`src/rtl/picobello_mcast_dst_iter.sv`:
```
// Multicast destination expander: takes one multicast request (address plus
// X/Y field mask) and emits every covered unicast destination, one per cycle.
// Y sub-values vary fastest, X slowest; each field walks its submask in
// ascending order.
module picobello_mcast_dst_iter #(
    parameter int unsigned AddrWidth  = 48,
    parameter int unsigned YOffset    = 18,
    parameter int unsigned YLen       = 2,
    parameter int unsigned XOffset    = 20,
    parameter int unsigned XLen       = 2,
    parameter int unsigned XBase      = 0,
    parameter int unsigned YBase      = 0,
    parameter int unsigned MaxX       = 3,
    parameter int unsigned MaxY       = 3,
    parameter int unsigned CoordWidth = 4
) (
    input  logic                  clk_i,
    input  logic                  rst_ni,
    input  logic                  req_valid_i,
    output logic                  req_ready_o,
    input  logic [AddrWidth-1:0]  req_addr_i,
    input  logic [AddrWidth-1:0]  req_mask_i,
    output logic                  dst_valid_o,
    input  logic                  dst_ready_i,
    output logic [AddrWidth-1:0]  dst_addr_o,
    output logic [CoordWidth-1:0] dst_x_o,
    output logic [CoordWidth-1:0] dst_y_o,
    output logic                  dst_oor_o,
    output logic                  dst_last_o,
    output logic                  busy_o
);

    typedef enum logic {IDLE, ITER} state_t;

    state_t                r_state;
    logic [AddrWidth-1:0]  r_addr;
    logic [XLen-1:0]       r_mx;
    logic [YLen-1:0]       r_my;
    logic [XLen-1:0]       r_sx;
    logic [YLen-1:0]       r_sy;
    logic                  r_valid;
    logic [AddrWidth-1:0]  r_dst_addr;
    logic [CoordWidth-1:0] r_dst_x;
    logic [CoordWidth-1:0] r_dst_y;
    logic                  r_oor;
    logic                  r_last;

    logic [XLen-1:0]       w_nx_sum, w_nsx;
    logic [YLen-1:0]       w_ny_sum, w_nsy;
    logic [AddrWidth-1:0]  w_src_addr, w_addr;
    logic [XLen-1:0]       w_mx, w_sx, w_fx;
    logic [YLen-1:0]       w_my, w_sy, w_fy;
    logic [CoordWidth-1:0] w_x, w_y;
    logic                  w_oor, w_last;
    logic                  w_hs_req, w_hs_dst;
    logic                  w_unused_mask;

    // Bits outside the X/Y fields of the mask carry no meaning here.
    assign w_unused_mask = ^req_mask_i;

    assign w_hs_req = req_valid_i && (r_state == IDLE);
    assign w_hs_dst = r_valid && dst_ready_i;

    // Submask successor for each field, in field width.
    always_comb begin
        w_nx_sum = (r_sx | ~r_mx) + XLen'(1);
        w_nsx    = w_nx_sum & r_mx;
        w_ny_sum = (r_sy | ~r_my) + YLen'(1);
        w_nsy    = w_ny_sum & r_my;
    end

    // Next beat: the first beat of a new request in IDLE, else the successor.
    always_comb begin
        w_src_addr = r_addr;
        w_mx       = r_mx;
        w_my       = r_my;
        w_sx       = r_sx;
        w_sy       = r_sy;
        if (r_state == IDLE) begin
            w_src_addr = req_addr_i;
            w_mx       = req_mask_i[XOffset+:XLen];
            w_my       = req_mask_i[YOffset+:YLen];
            w_sx       = '0;
            w_sy       = '0;
        end else if (r_sy != r_my) begin
            w_sy = w_nsy;
        end else begin
            w_sx = w_nsx;
            w_sy = '0;
        end
        w_fx   = (w_src_addr[XOffset+:XLen] & ~w_mx) | w_sx;
        w_fy   = (w_src_addr[YOffset+:YLen] & ~w_my) | w_sy;
        w_addr = w_src_addr;
        w_addr[XOffset+:XLen] = w_fx;
        w_addr[YOffset+:YLen] = w_fy;
        w_x    = CoordWidth'(w_fx) + CoordWidth'(XBase);
        w_y    = CoordWidth'(w_fy) + CoordWidth'(YBase);
        w_oor  = (32'(w_x) > MaxX) || (32'(w_y) > MaxY);
        w_last = (w_sx == w_mx) && (w_sy == w_my);
    end

    // Control FSM with registered destination outputs.
    always_ff @(posedge clk_i or negedge rst_ni) begin
        if (!rst_ni) begin
            r_state    <= IDLE;
            r_addr     <= '0;
            r_mx       <= '0;
            r_my       <= '0;
            r_sx       <= '0;
            r_sy       <= '0;
            r_valid    <= 1'b0;
            r_dst_addr <= '0;
            r_dst_x    <= '0;
            r_dst_y    <= '0;
            r_oor      <= 1'b0;
            r_last     <= 1'b0;
        end else begin
            case (r_state)
                IDLE: begin
                    if (w_hs_req) begin
                        r_addr     <= req_addr_i;
                        r_mx       <= w_mx;
                        r_my       <= w_my;
                        r_sx       <= '0;
                        r_sy       <= '0;
                        r_valid    <= 1'b1;
                        r_dst_addr <= w_addr;
                        r_dst_x    <= w_x;
                        r_dst_y    <= w_y;
                        r_oor      <= w_oor;
                        r_last     <= w_last;
                        r_state    <= ITER;
                    end
                end
                ITER: begin
                    if (w_hs_dst) begin
                        if (r_last) begin
                            r_valid    <= 1'b0;
                            r_dst_addr <= '0;
                            r_dst_x    <= '0;
                            r_dst_y    <= '0;
                            r_oor      <= 1'b0;
                            r_last     <= 1'b0;
                            r_state    <= IDLE;
                        end else begin
                            r_sx       <= w_sx;
                            r_sy       <= w_sy;
                            r_dst_addr <= w_addr;
                            r_dst_x    <= w_x;
                            r_dst_y    <= w_y;
                            r_oor      <= w_oor;
                            r_last     <= w_last;
                        end
                    end
                end
                default: r_state <= IDLE;
            endcase
        end
    end

    assign req_ready_o = (r_state == IDLE);
    assign busy_o      = (r_state == ITER);
    assign dst_valid_o = r_valid;
    assign dst_addr_o  = r_dst_addr;
    assign dst_x_o     = r_dst_x;
    assign dst_y_o     = r_dst_y;
    assign dst_oor_o   = r_oor;
    assign dst_last_o  = r_last;

endmodule

```
`config.mk`:
```
export PLATFORM = asap7
export DESIGN_NAME = picobello_mcast_dst_iter
export DESIGN_NICKNAME = d
export VERILOG_FILES = /design/src/rtl/picobello_mcast_dst_iter.sv
export SDC_FILE = /design/constraint.sdc
export NUM_CORES = 1
export LEC_CHECK = 0
export BUFFER_PORTS_ARGS = -buffer_cell BUFx4_ASAP7_75t_R
export CAP_MARGIN = 20
export CORE_ASPECT_RATIO = 0.8
export CORE_MARGIN = 1
export CORE_UTILIZATION = 35
export CORNER = TC
export CTS_CLUSTER_DIAMETER = 8
export DETAILED_ROUTE_END_ITERATION = 8
export GPL_TIMING_DRIVEN = 0
export PLACE_DENSITY = 0.6
export RECOVER_POWER = 100
export SETUP_SLACK_MARGIN = 40.0
export SLEW_MARGIN = 20
export SYNTH_ARGS = -nofsm -noshare
export SYNTH_HDL_FRONTEND = slang
export SYNTH_SLANG_ARGS = --single-unit
```
`constraint.sdc`:
```
# times in ps, capacitances in fF
create_clock -name clk_i -period 470 [get_ports clk_i]
set_clock_uncertainty 5 [all_clocks]
set_input_delay 47 -clock clk_i [delete_from_list [all_inputs] [get_ports clk_i]]
set_output_delay 47 -clock clk_i [all_outputs]
set_load 5 [all_outputs]
```
==> impl_metrics.toml, run 1 <==
[outcome]
status = "finished clean"

[power_and_ir_drop]
combPwrFrac = 0.456
cellPowerDensity_nw_per_um2 = 9460
p_int_mw = 0.574
max-vdd-ir-drop_uv = 3730
swShare = 0.383
switchingPower_mw = 0.356
sequentialPowerShare = 0.387
leakage_nw = 68.9
p_clk_frac = 0.156

[cells_and_area]
multi_input_area_um2 = 27.7
area_growth_syn_to_layout_pct = 28.0
drive_above_1_share = 0.336
regArea_um2 = 40.6
fin_nets = 869
fillers = 1129
diodes = 0

[critical_path]
cp_top_family = "buffers and inverters"
slowest_delay_ps = 69
cpMostUsedCell = "BUFx2"
crit_type = "flip-flop to flip-flop"
cp.arrival_ps = 393
crit_buf_inv = 3
required_ps = 518
cp_max_fo = 10
crit_chain = "BUFx2 > NAND2x1 > OA21x2 > BUFx2 > BUFx2 > AO221x1 > OA21x2"
cp_slowest_cell = "DFFASRHQNx1"
cp-end-kind = "flip-flop"
start_kind = "flip-flop"

[synthesis]
avgSynthCellArea_um2 = 0.147
synth_area_um2 = 76.8
async_reset_ff_frac = 1.00
ys_ff_latch = 107
synth_ff_type = "DFFASRHQNx1"
synth_compound_area_frac = 0.250
ys_types = 33
synth-xor-area-share = 0.00854
synth_seq_area_share = 0.528
synthCells = 521
synth.largest_area_cell = "DFFASRHQNx1"
ys_warn_count = 1
synth_adder_area_share = 0
synth_area_leaders = "DFFASRHQNx1, AO221x1, OA21x2"
synthSimpleGateAreaFrac = 0.103
synth_top_area_frac = 0.528
synth_comb_area_leader = "compound AO/OA/AOI/OAI gates"

[routing]
vias = 5865
wire_per_inst_um = 2.07
drc = 0
detailedRoute.firstIterationViolations = 162
wirelength_um = 1810
via_per_inst = 6.74
drtAntennaViolNets = 0
dr.pass1.iters = 4

[sta]
fmax_mhz = 2900
rsz0062_at_grt = "no"
period_needed_ps = 345
drv_slew = 0
tightest_slew_ps = 195
fin_tns_setup_ps = 0
setup_violations = 0
hold_viol = 0
maxSlewHeadroom = 0.391
finalCritPeriodShare = 0.735
whs_ps = 6.80

[cts]
cts_tree = "done"
holdBufCountCts = 12
cts.htree.levels = 3
cts_sinks = 107
clk_pin_slew_ps = 34
insertion_delay_ps = 69
cts_buffers = 9
cts-root-buf = "BUFx4"
cts_resized = 0
post-cts-setup-buffer-count = 0
clock_path_buffers = 2

[die]
die_x_um = 18.6
die_y_um = 15.3
start_util = 0.359
dieArea_um2 = 283
io_pins = 161
coreArea_um2 = 214
rows = 48

[flow_run]
maxCapViolCount = 0

[grt]
grt_overflow = 0
globalRouteTotalUtil = 0.0771
grt_pass1_wl_um = 2750
grt_pass1_vias = 5327
grt_max_degree = 108

[placed_design]
hpwlAfterDp_um = 1300
io_buffers = 110
gp_congestion = 0.567

[worst_hold_path]
hp-class = "primary input to flip-flop"
[cells in the mapped netlist, types with 2 or more instances]
library cell    n
OA21x2         50
BUFx3           5
XNOR2x2         3
NOR2x1         21
AND2x2          7
BUFx4f          2
OAI22x1         2
NAND2x1         6
AND3x1         41
AO21x1         58
INVx1          96
BUFx2          37
BUFx6f          4
OA211x2         3
OR2x2           3
OR4x1           3
INVx2           2
OR3x1           6
OAI21x1         7
AO221x1        44
AOI22x1         3
DFFASRHQNx1   107
[state kept, by name (all words and copies together), names as in the netlist]
| signal | count |
|---|---|
| r_sy | 2 |
| r_my | 2 |
| dst_valid_o | 1 |
| r_addr | 48 |
| dst_addr_o | 48 |
| r_mx | 2 |
| busy_o | 1 |
| dst_last_o | 1 |
| r_sx | 2 |
[logic make-up (layout without fill, tap and decap cells)]
kind of cell,count (synthesis),in the layout
AOI/OAI and AO/OA,172,172
and+or+nand+nor,89,89
buffers and inverters,147,290
DFF,107,107
other,2,112
xor gates and xnor gates,4,4
[tightest hold or removal path, cell delays in order]
cell and delay [ps]:
BUFx4 22, AND3x1 16, AO21x1 17
[worst paths after layout]
| path | from | to | slack (ps) | cells after the start |
|---|---|---|---|---|
| worst min register to register | dst_addr_o[19] | dst_addr_o[19] | 52 | 1 |
| worst min-delay path | req_addr_i[10] | r_addr[10] | 7 | 3 |
| min in group asynchronous | rst_ni | r_addr[13] | 11 | 3 |
| worst max-delay path | busy_o | dst_addr_o[1] | 125 | 7 |
| max in group asynchronous | rst_ni | r_addr[43] | 310 | 4 |
| worst max register to register | busy_o | dst_addr_o[1] | 125 | 7 |
[area by class of cell]
| class | instances | share of cell area |
|---|---|---|
| buffer | 48 | 0.0369 |
| clock buffer | 9 | 0.00935 |
| clock inverter | 7 | 0.00979 |
| inverter | 99 | 0.0442 |
| multi-input combinational | 265 | 0.282 |
| sequential | 107 | 0.413 |
| tap | 96 | 0.0285 |
| tie | 112 | 0.0498 |
| timing repair buffer | 127 | 0.127 |
[routing by layer]
metal  track usage  part of all wire  wire length (um)
M7               0                 0                 0
M2           0.188              0.41               735
M4          0.0255              0.10               181
M6               0                 0                 0
M3           0.144              0.45               814
M5          0.0229             0.041                74
[power by group through the flow]
stage / Combinational [mW] / Sequential, mW / Clock (mW)
floorplan: 0.286 / 0.365 / 0
global placement: 0.420 / 0.368 / 0
detailed placement: 0.423 / 0.369 / 0
CTS: 0.427 / 0.361 / 0.149
global route: 0.442 / 0.364 / 0.156
finish: 0.424 / 0.360 / 0.145
[stage by stage]
step	utilization	cell area (um2)	instances	power (mW)	setup WS, ps
4_1_cts	0.459	98.4	865	0.936	184
3_5_place_dp	0.447	95.6	837	0.791	192
6_report	0.459	98.3	870	0.929	125
5_1_grt	0.459	98.3	870	0.962	110
3_3_place_gp	0.447	95.6	837	0.788	195
2_1_floorplan	-	81.6	631	0.651	190
[placed cells by master, fill, tap and decap left out, types with 2 or more instances in the layout]
cell,synthesis,layout
INVx1,96,98
OAI22x1,2,2
OR3x1,6,6
TIEHIx1,1,107
AO21x1,58,58
DFFASRHQNx1,107,107
NAND2x1,6,7
NOR2x1,21,21
AOI22x1,3,3
OAI21x1,7,7
AND3x1,41,41
OA211x2,3,3
BUFx4,0,118
BUFx3,5,4
TIELOx1,1,5
XNOR2x2,3,3
OR4x1,3,3
OR2x2,3,3
AO221x1,44,44
OA21x2,50,50
INVx5,1,4
AND2x2,7,7
BUFx2,37,61
(Power assumes the default switching activity.)
==> run 2: changes to the inputs <==
--- a/config.mk
+++ b/config.mk
@@ -5,6 +5,7 @@
 export SDC_FILE = /design/constraint.sdc
 export NUM_CORES = 1
 export LEC_CHECK = 0
+export ABC_AREA = 1
 export BUFFER_PORTS_ARGS = -buffer_cell BUFx4_ASAP7_75t_R
 export CAP_MARGIN = 20
 export CORE_ASPECT_RATIO = 0.8
==> constraint.sdc (replaced) <==
# times in ps, capacitances in fF
create_clock -name clk_i -period 350 [get_ports clk_i]
set_clock_uncertainty 5 [all_clocks]
set_input_delay 35 -clock clk_i [delete_from_list [all_inputs] [get_ports clk_i]]
set_output_delay 35 -clock clk_i [all_outputs]
set_load 5 [all_outputs]
==> run 2 against run 1 <==
Effect of this change:
- sequential share of layout area decreased by 2.3 points
- setup slack worse by 74 ps
- cell area up 6.0%
- worst hold slack got worse by 1.9 ps
- highest routed layer unchanged
- critical path type unchanged
- first-iteration DRC count fell by 40%
==> impl_metrics.toml, run 2 <==
[flow_run]
maxCapViolCount = 0

[cts]
cts.htree.levels = 3
holdBufCountCts = 50
cts-root-buf = "BUFx4"
cts_resized = 0
post-cts-setup-buffer-count = 0
cts_sinks = 107
insertion_delay_ps = 68
clock_path_buffers = 2
cts_tree = "done"
cts_buffers = 9
clk_pin_slew_ps = 32

[cells_and_area]
fillers = 1205
fin_cells = 964
diodes = 0
fin_nets = 962
layout_commonest_cell = "BUFx4"
area_growth_syn_to_layout_pct = 31.3
drive_above_1_share = 0.283
final_cell_mix = "BUFx4, INVx1, DFFASRHQNx1, TIEHIx1, AO21x1"
finish.instance_area_um2 = 104

[power_and_ir_drop]
sequentialPowerShare = 0.498
swShare = 0.304
p_clk_frac = 0.397
switchingPower_mw = 0.152
p_int_mw = 0.347
combPwrFrac = 0.105
max-vdd-ir-drop_uv = 1990
leakage_nw = 92.5
cellPowerDensity_nw_per_um2 = 4790

[critical_path]
r2r_start = "busy_o"
reg2reg_slack_ps = 51
crit_chain = "BUFx2 > AOI21x1 > AOI21x1 > BUFx2 > BUFx4f > NOR2x1 > AO21x1"
crit_type = "flip-flop to flip-flop"
cp_max_fo = 10
slowest_delay_ps = 71
worstSetupStartpoint = "busy_o"
required_ps = 396
start_kind = "flip-flop"
r2r-end = "dst_addr_o[25]"
cp.arrival_ps = 345
cp_slowest_cell = "DFFASRHQNx1"
critPathCapture = "dst_addr_o[25]"
cp-end-kind = "flip-flop"
worst_r2r_path_depth = 7

[grt]
grt_pass1_vias = 5520
globalRouteTotalUtil = 0.0750
grt_max_degree = 108
grt_overflow = 0
grt_pass1_wl_um = 2820

[worst_hold_path]
hp-class = "primary input to flip-flop"
min_from = "req_addr_i[19]"

[routing]
via_per_inst = 6.28
wire_per_inst_um = 1.87
vias = 6054
dr.pass1.iters = 2
wirelength_um = 1810
dr_wl_m4_um = 161
drc = 0
wl_m2_um = 762
m3_wirelength_um = 817
drtAntennaViolNets = 0
detailedRoute.firstIterationViolations = 97

[synthesis]
synthCells = 573
async_reset_ff_frac = 1.00
ys_types = 29
ys_warn_count = 1
synth_ff_type = "DFFASRHQNx1"
synth_area_um2 = 79.3
yosysMostFrequentCell = "INVx1"
synth.largest_area_cell = "DFFASRHQNx1"
synth_common_cells = "INVx1, DFFASRHQNx1, AO21x1"
synth_area_leaders = "DFFASRHQNx1, AO21x1, AO22x1"
ys_ff_latch = 107
avgSynthCellArea_um2 = 0.138
synth_top_area_frac = 0.511
synth_seq_area_share = 0.511

[placed_design]
dp.cells = 892
io_buffers = 111
gp_congestion = 0.542
hpwlAfterDp_um = 1310
placed_cell_area_um2 = 98.3

[sta]
setup_violations = 0
hold_viol = 0
drv_slew = 0
rsz0062_at_grt = "no"
fin_tns_setup_ps = 0
period_needed_ps = 299
fmax_mhz = 3350
maxSlewHeadroom = 0.405
tightest_slew_ps = 190
finalCritPeriodShare = 0.854

[die]
rows = 49
die_x_um = 18.8
start_util = 0.357
dieArea_um2 = 291
coreArea_um2 = 222
io_pins = 161
die_y_um = 15.5

[outcome]
status = "finished clean"
-- run 2: area by class of cell --
class	count	area [um2]	area share
timing repair buffer	168	15.5	0.149
multi-input combinational	306	29.9	0.287
tap	98	2.86	0.0274
buffer	46	3.63	0.0348
sequential	107	40.6	0.389
clock inverter	4	0.598	0.00574
clock buffer	11	1.30	0.0125
tie	112	4.90	0.0470
inverter	112	4.94	0.0474
-- run 2: metal layers --
metal,global-route usage,part of all wire,vias to the layer above
M1,-,-,2302
M2,0.187,0.42,3313
M3,0.137,0.45,374
M4,0.0242,0.089,65
M5,0.0200,0.035,0
M6,0,0,0
M7,0,0,-
-- run 2: worst min-delay path by stage --
stage | end | slack [ps] | depth (start not counted)
floorplan | busy_o | 9 | 0
global placement | dst_addr_o[18] | 59 | 1
detailed placement | dst_addr_o[18] | 59 | 1
CTS | r_addr[20] | 0.6 | 3
global route | r_my[1] | 0.6 | 3
finish | r_addr[19] | 5 | 3
-- run 2: through the flow --
step / utilization / hold slack [ps] / worst slack, ps / total power [mW]
finish: 0.469 / 4.94 / 51.1 / 0.499
global placement: 0.443 / 59.0 / 84.5 / 0.299
global route: 0.469 / 0.625 / 38.1 / 0.516
floorplan: - / 8.84 / 77.6 / 0.271
CTS: 0.468 / 0.592 / 78.4 / 0.503
detailed placement: 0.443 / 59.1 / 84.4 / 0.299
-- run 2: kinds of logic (layout without fill, tap and decap cells) --
family / count (synthesis) / count (layout) / share of synthesized area
AOI/OAI and AO/OA: 175 / 175 / 0.227
xor gates and xnor gates: 2 / 2 / 0.00404
buffers and inverters: 158 / 341 / 0.110
DFF: 107 / 107 / 0.511
other: 2 / 112 / 0.00110
and+or+nand+nor: 129 / 129 / 0.146
-- run 2: critical path: cells and delay by family (launching register included) --
family                 cells  cell delay, ps
buffers and inverters      3             122
AND/OR/NAND/NOR            1              14
flip-flops                 1              71
AO/OA/AOI/OAI              3              65
-- run 2: power groups by stage --
stage / Clock (mW) / Sequential (mW) / Combinational [mW]
after floorplan: 0 / 0.258 / 0.0136
after global placement: 0 / 0.258 / 0.0413
after detailed placement: 0 / 0.258 / 0.0413
after CTS: 0.203 / 0.249 / 0.0509
after global routing: 0.212 / 0.249 / 0.0557
final: 0.198 / 0.249 / 0.0523
==> run 3: changes to the inputs <==
--- a/config.mk
+++ b/config.mk
@@ -8,6 +8,8 @@
 export ABC_AREA = 1
 export BUFFER_PORTS_ARGS = -buffer_cell BUFx4_ASAP7_75t_R
 export CAP_MARGIN = 20
+export CELL_PAD_IN_SITES_DETAIL_PLACEMENT = 1
+export CELL_PAD_IN_SITES_GLOBAL_PLACEMENT = 2
 export CORE_ASPECT_RATIO = 0.8
 export CORE_MARGIN = 1
 export CORE_UTILIZATION = 35
@@ -15,7 +17,7 @@
 export CTS_CLUSTER_DIAMETER = 8
 export DETAILED_ROUTE_END_ITERATION = 8
 export GPL_TIMING_DRIVEN = 0
-export PLACE_DENSITY = 0.6
+export PLACE_DENSITY = 0.84
 export RECOVER_POWER = 100
 export SETUP_SLACK_MARGIN = 40.0
 export SLEW_MARGIN = 20
==> run 3 against run 2 <==
Effect of this change:
- fmax rose by 0.21%
- sequential share of layout area down 0.20 points
- final cell count up 0.41%
- worst hold slack better by 0.46 ps
- cell area is 0.50% higher
- global-route usage up 0.47 points
- core utilization up 0.24 points
- routed wire length rose by 5.9%
- register-to-register slack about the same
- first-iteration DRC count down 6.2%
- sequential cell count unchanged
- combinational power grew 2%
- largest cell class unchanged
- largest power group unchanged
==> impl_metrics.toml, run 3 (synthesized netlist as in run 2, its figures left out) <==
[placed_design]
gp_congestion = 0.540
io_buffers = 111
hpwlAfterDp_um = 1390

[sta]
fin_tns_setup_ps = 0
period_needed_ps = 298
drv_slew = 0
rsz0062_at_grt = "no"
setup_violations = 0
finalCritPeriodShare = 0.852
maxSlewHeadroom = 0.351
fmax_mhz = 3350
tightest_slew_ps = 208
hold_viol = 0
whs_ps = 5.40

[die]
dieArea_um2 = 291
rows = 49
coreArea_um2 = 222
start_util = 0.357
die_y_um = 15.5
die_x_um = 18.8
io_pins = 161

[routing]
m3_wirelength_um = 893
dr.pass1.iters = 3
dr_wl_m4_um = 156
wl_m2_um = 797
wire_per_inst_um = 1.97
drtAntennaViolNets = 0
vias = 6065
wirelength_um = 1910
drc = 0
detailedRoute.firstIterationViolations = 91
via_per_inst = 6.27

[grt]
globalRouteTotalUtil = 0.0797
grt_max_degree = 108
grt_overflow = 0
grt_pass1_vias = 5880
grt_pass1_wl_um = 3000

[power_and_ir_drop]
cellPowerDensity_nw_per_um2 = 4830
max-vdd-ir-drop_uv = 1850
leakage_nw = 92.8

[critical_path]
critPathCapture = "r_sy[1]"
crit_chain = "BUFx2 > AND2x2 > INVx3 > AO21x1 > BUFx6f > NOR2x1 > AO21x2"
slowest_delay_ps = 68
start_kind = "flip-flop"
worst_r2r_path_depth = 7
crit_type = "flip-flop to flip-flop"
r2r_start = "busy_o"
required_ps = 396
cp_top_family = "buffers and inverters"
cp_max_fo = 10
cp-end-kind = "flip-flop"
reg2reg_slack_ps = 52
r2r-end = "r_sy[1]"
cp.depth = 7
cp_slowest_cell = "DFFASRHQNx1"
crit_buf_inv = 3
worstSetupStartpoint = "busy_o"
cp.arrival_ps = 344

[cts]
clk_pin_slew_ps = 33
cts_buffers = 9
clock_path_buffers = 2
cts_tree = "done"
cts.htree.levels = 3
cts-root-buf = "BUFx4"
cts_sinks = 107
insertion_delay_ps = 70

[cells_and_area]
layout_commonest_cell = "BUFx4"
fillers = 1518
fin_nets = 965
final_cell_mix = "BUFx4, INVx1, DFFASRHQNx1, TIEHIx1, AO21x1"
drive_above_1_share = 0.286
diodes = 0
area_growth_syn_to_layout_pct = 32.0

[flow_run]
maxCapViolCount = 0

[worst_hold_path]
hp-class = "primary input to flip-flop"

[outcome]
status = "finished clean"
[run 3: changes by cell type in the layout (fill, tap and decap cells not counted), sizes merged]
cell and change:
CKINVDC +1, INV +1, BUF +2
[run 3: worst min-delay path by stage]
stage | cells past startpoint | start | to
5_1_grt | 3 | req_addr_i[18] | r_addr[18]
3_3_place_gp | 1 | dst_addr_o[18] | dst_addr_o[18]
2_1_floorplan | 0 | rst_ni | busy_o
4_1_cts | 3 | req_addr_i[19] | r_addr[19]
3_5_place_dp | 1 | dst_addr_o[18] | dst_addr_o[18]
6_report | 3 | req_addr_i[18] | r_addr[18]
[run 3: power breakdown]
| group | switching [mW] | internal (mW) |
|---|---|---|
| clock | 0.134 | 0.0708 |
| combinational | 0.0288 | 0.0242 |
| sequential | 0 | 0.248 |
[run 3: what timing repair did]
action,4_1_cts,5_1_grt
setup buffers,0,0
endpoints found under the setup margin,0,0
endpoints found under the hold margin,51,30
hold buffers,52,6
gates resized for setup,0,0
[run 3: through the flow]
step | worst slack (ps) | total power [mW] | util | cells | instance area (um2)
after floorplan | 77.6 | 0.271 | - | 683 | 84.2
after global placement | 83.4 | 0.299 | 0.443 | 892 | 98.3
after global routing | 39.8 | 0.524 | 0.471 | 968 | 105
after CTS | 79.1 | 0.510 | 0.470 | 960 | 104
after detailed placement | 82.1 | 0.300 | 0.443 | 892 | 98.3
final | 51.8 | 0.506 | 0.471 | 968 | 105
[run 3: worst reg2reg max path: cells and delay by family, from the launching register on]
family                 cells  stage delay [ps]
buffers and inverters      3               95
AND/OR/NAND/NOR            2               61
flip-flops                 1               68
AO/OA/AOI/OAI              2               52
[run 3: area by class of cell]
cell class	count	area, um2	area share
multi-input cells	306	29.9	0.286
flip-flops and latches	107	40.6	0.387
repair buffers	171	15.7	0.150
tie cells	112	4.90	0.0468
clock buffers	10	1.12	0.0107
inverters	112	4.94	0.0472
plain buffers	46	3.63	0.0347
clock inverters	6	1.08	0.0103
well taps	98	2.86	0.0273
[run 3: routing by layer]
| metal | part of all wire | track usage | vias to the layer above |
|---|---|---|---|
| M2 | 0.42 | 0.190 | 3368 |
| M1 | - | - | 2309 |
| M4 | 0.082 | 0.0222 | 66 |
| M3 | 0.47 | 0.155 | 322 |
| M5 | 0.033 | 0.0221 | 0 |
| M6 | 0 | 0 | 0 |
| M7 | 0 | 0 | - |
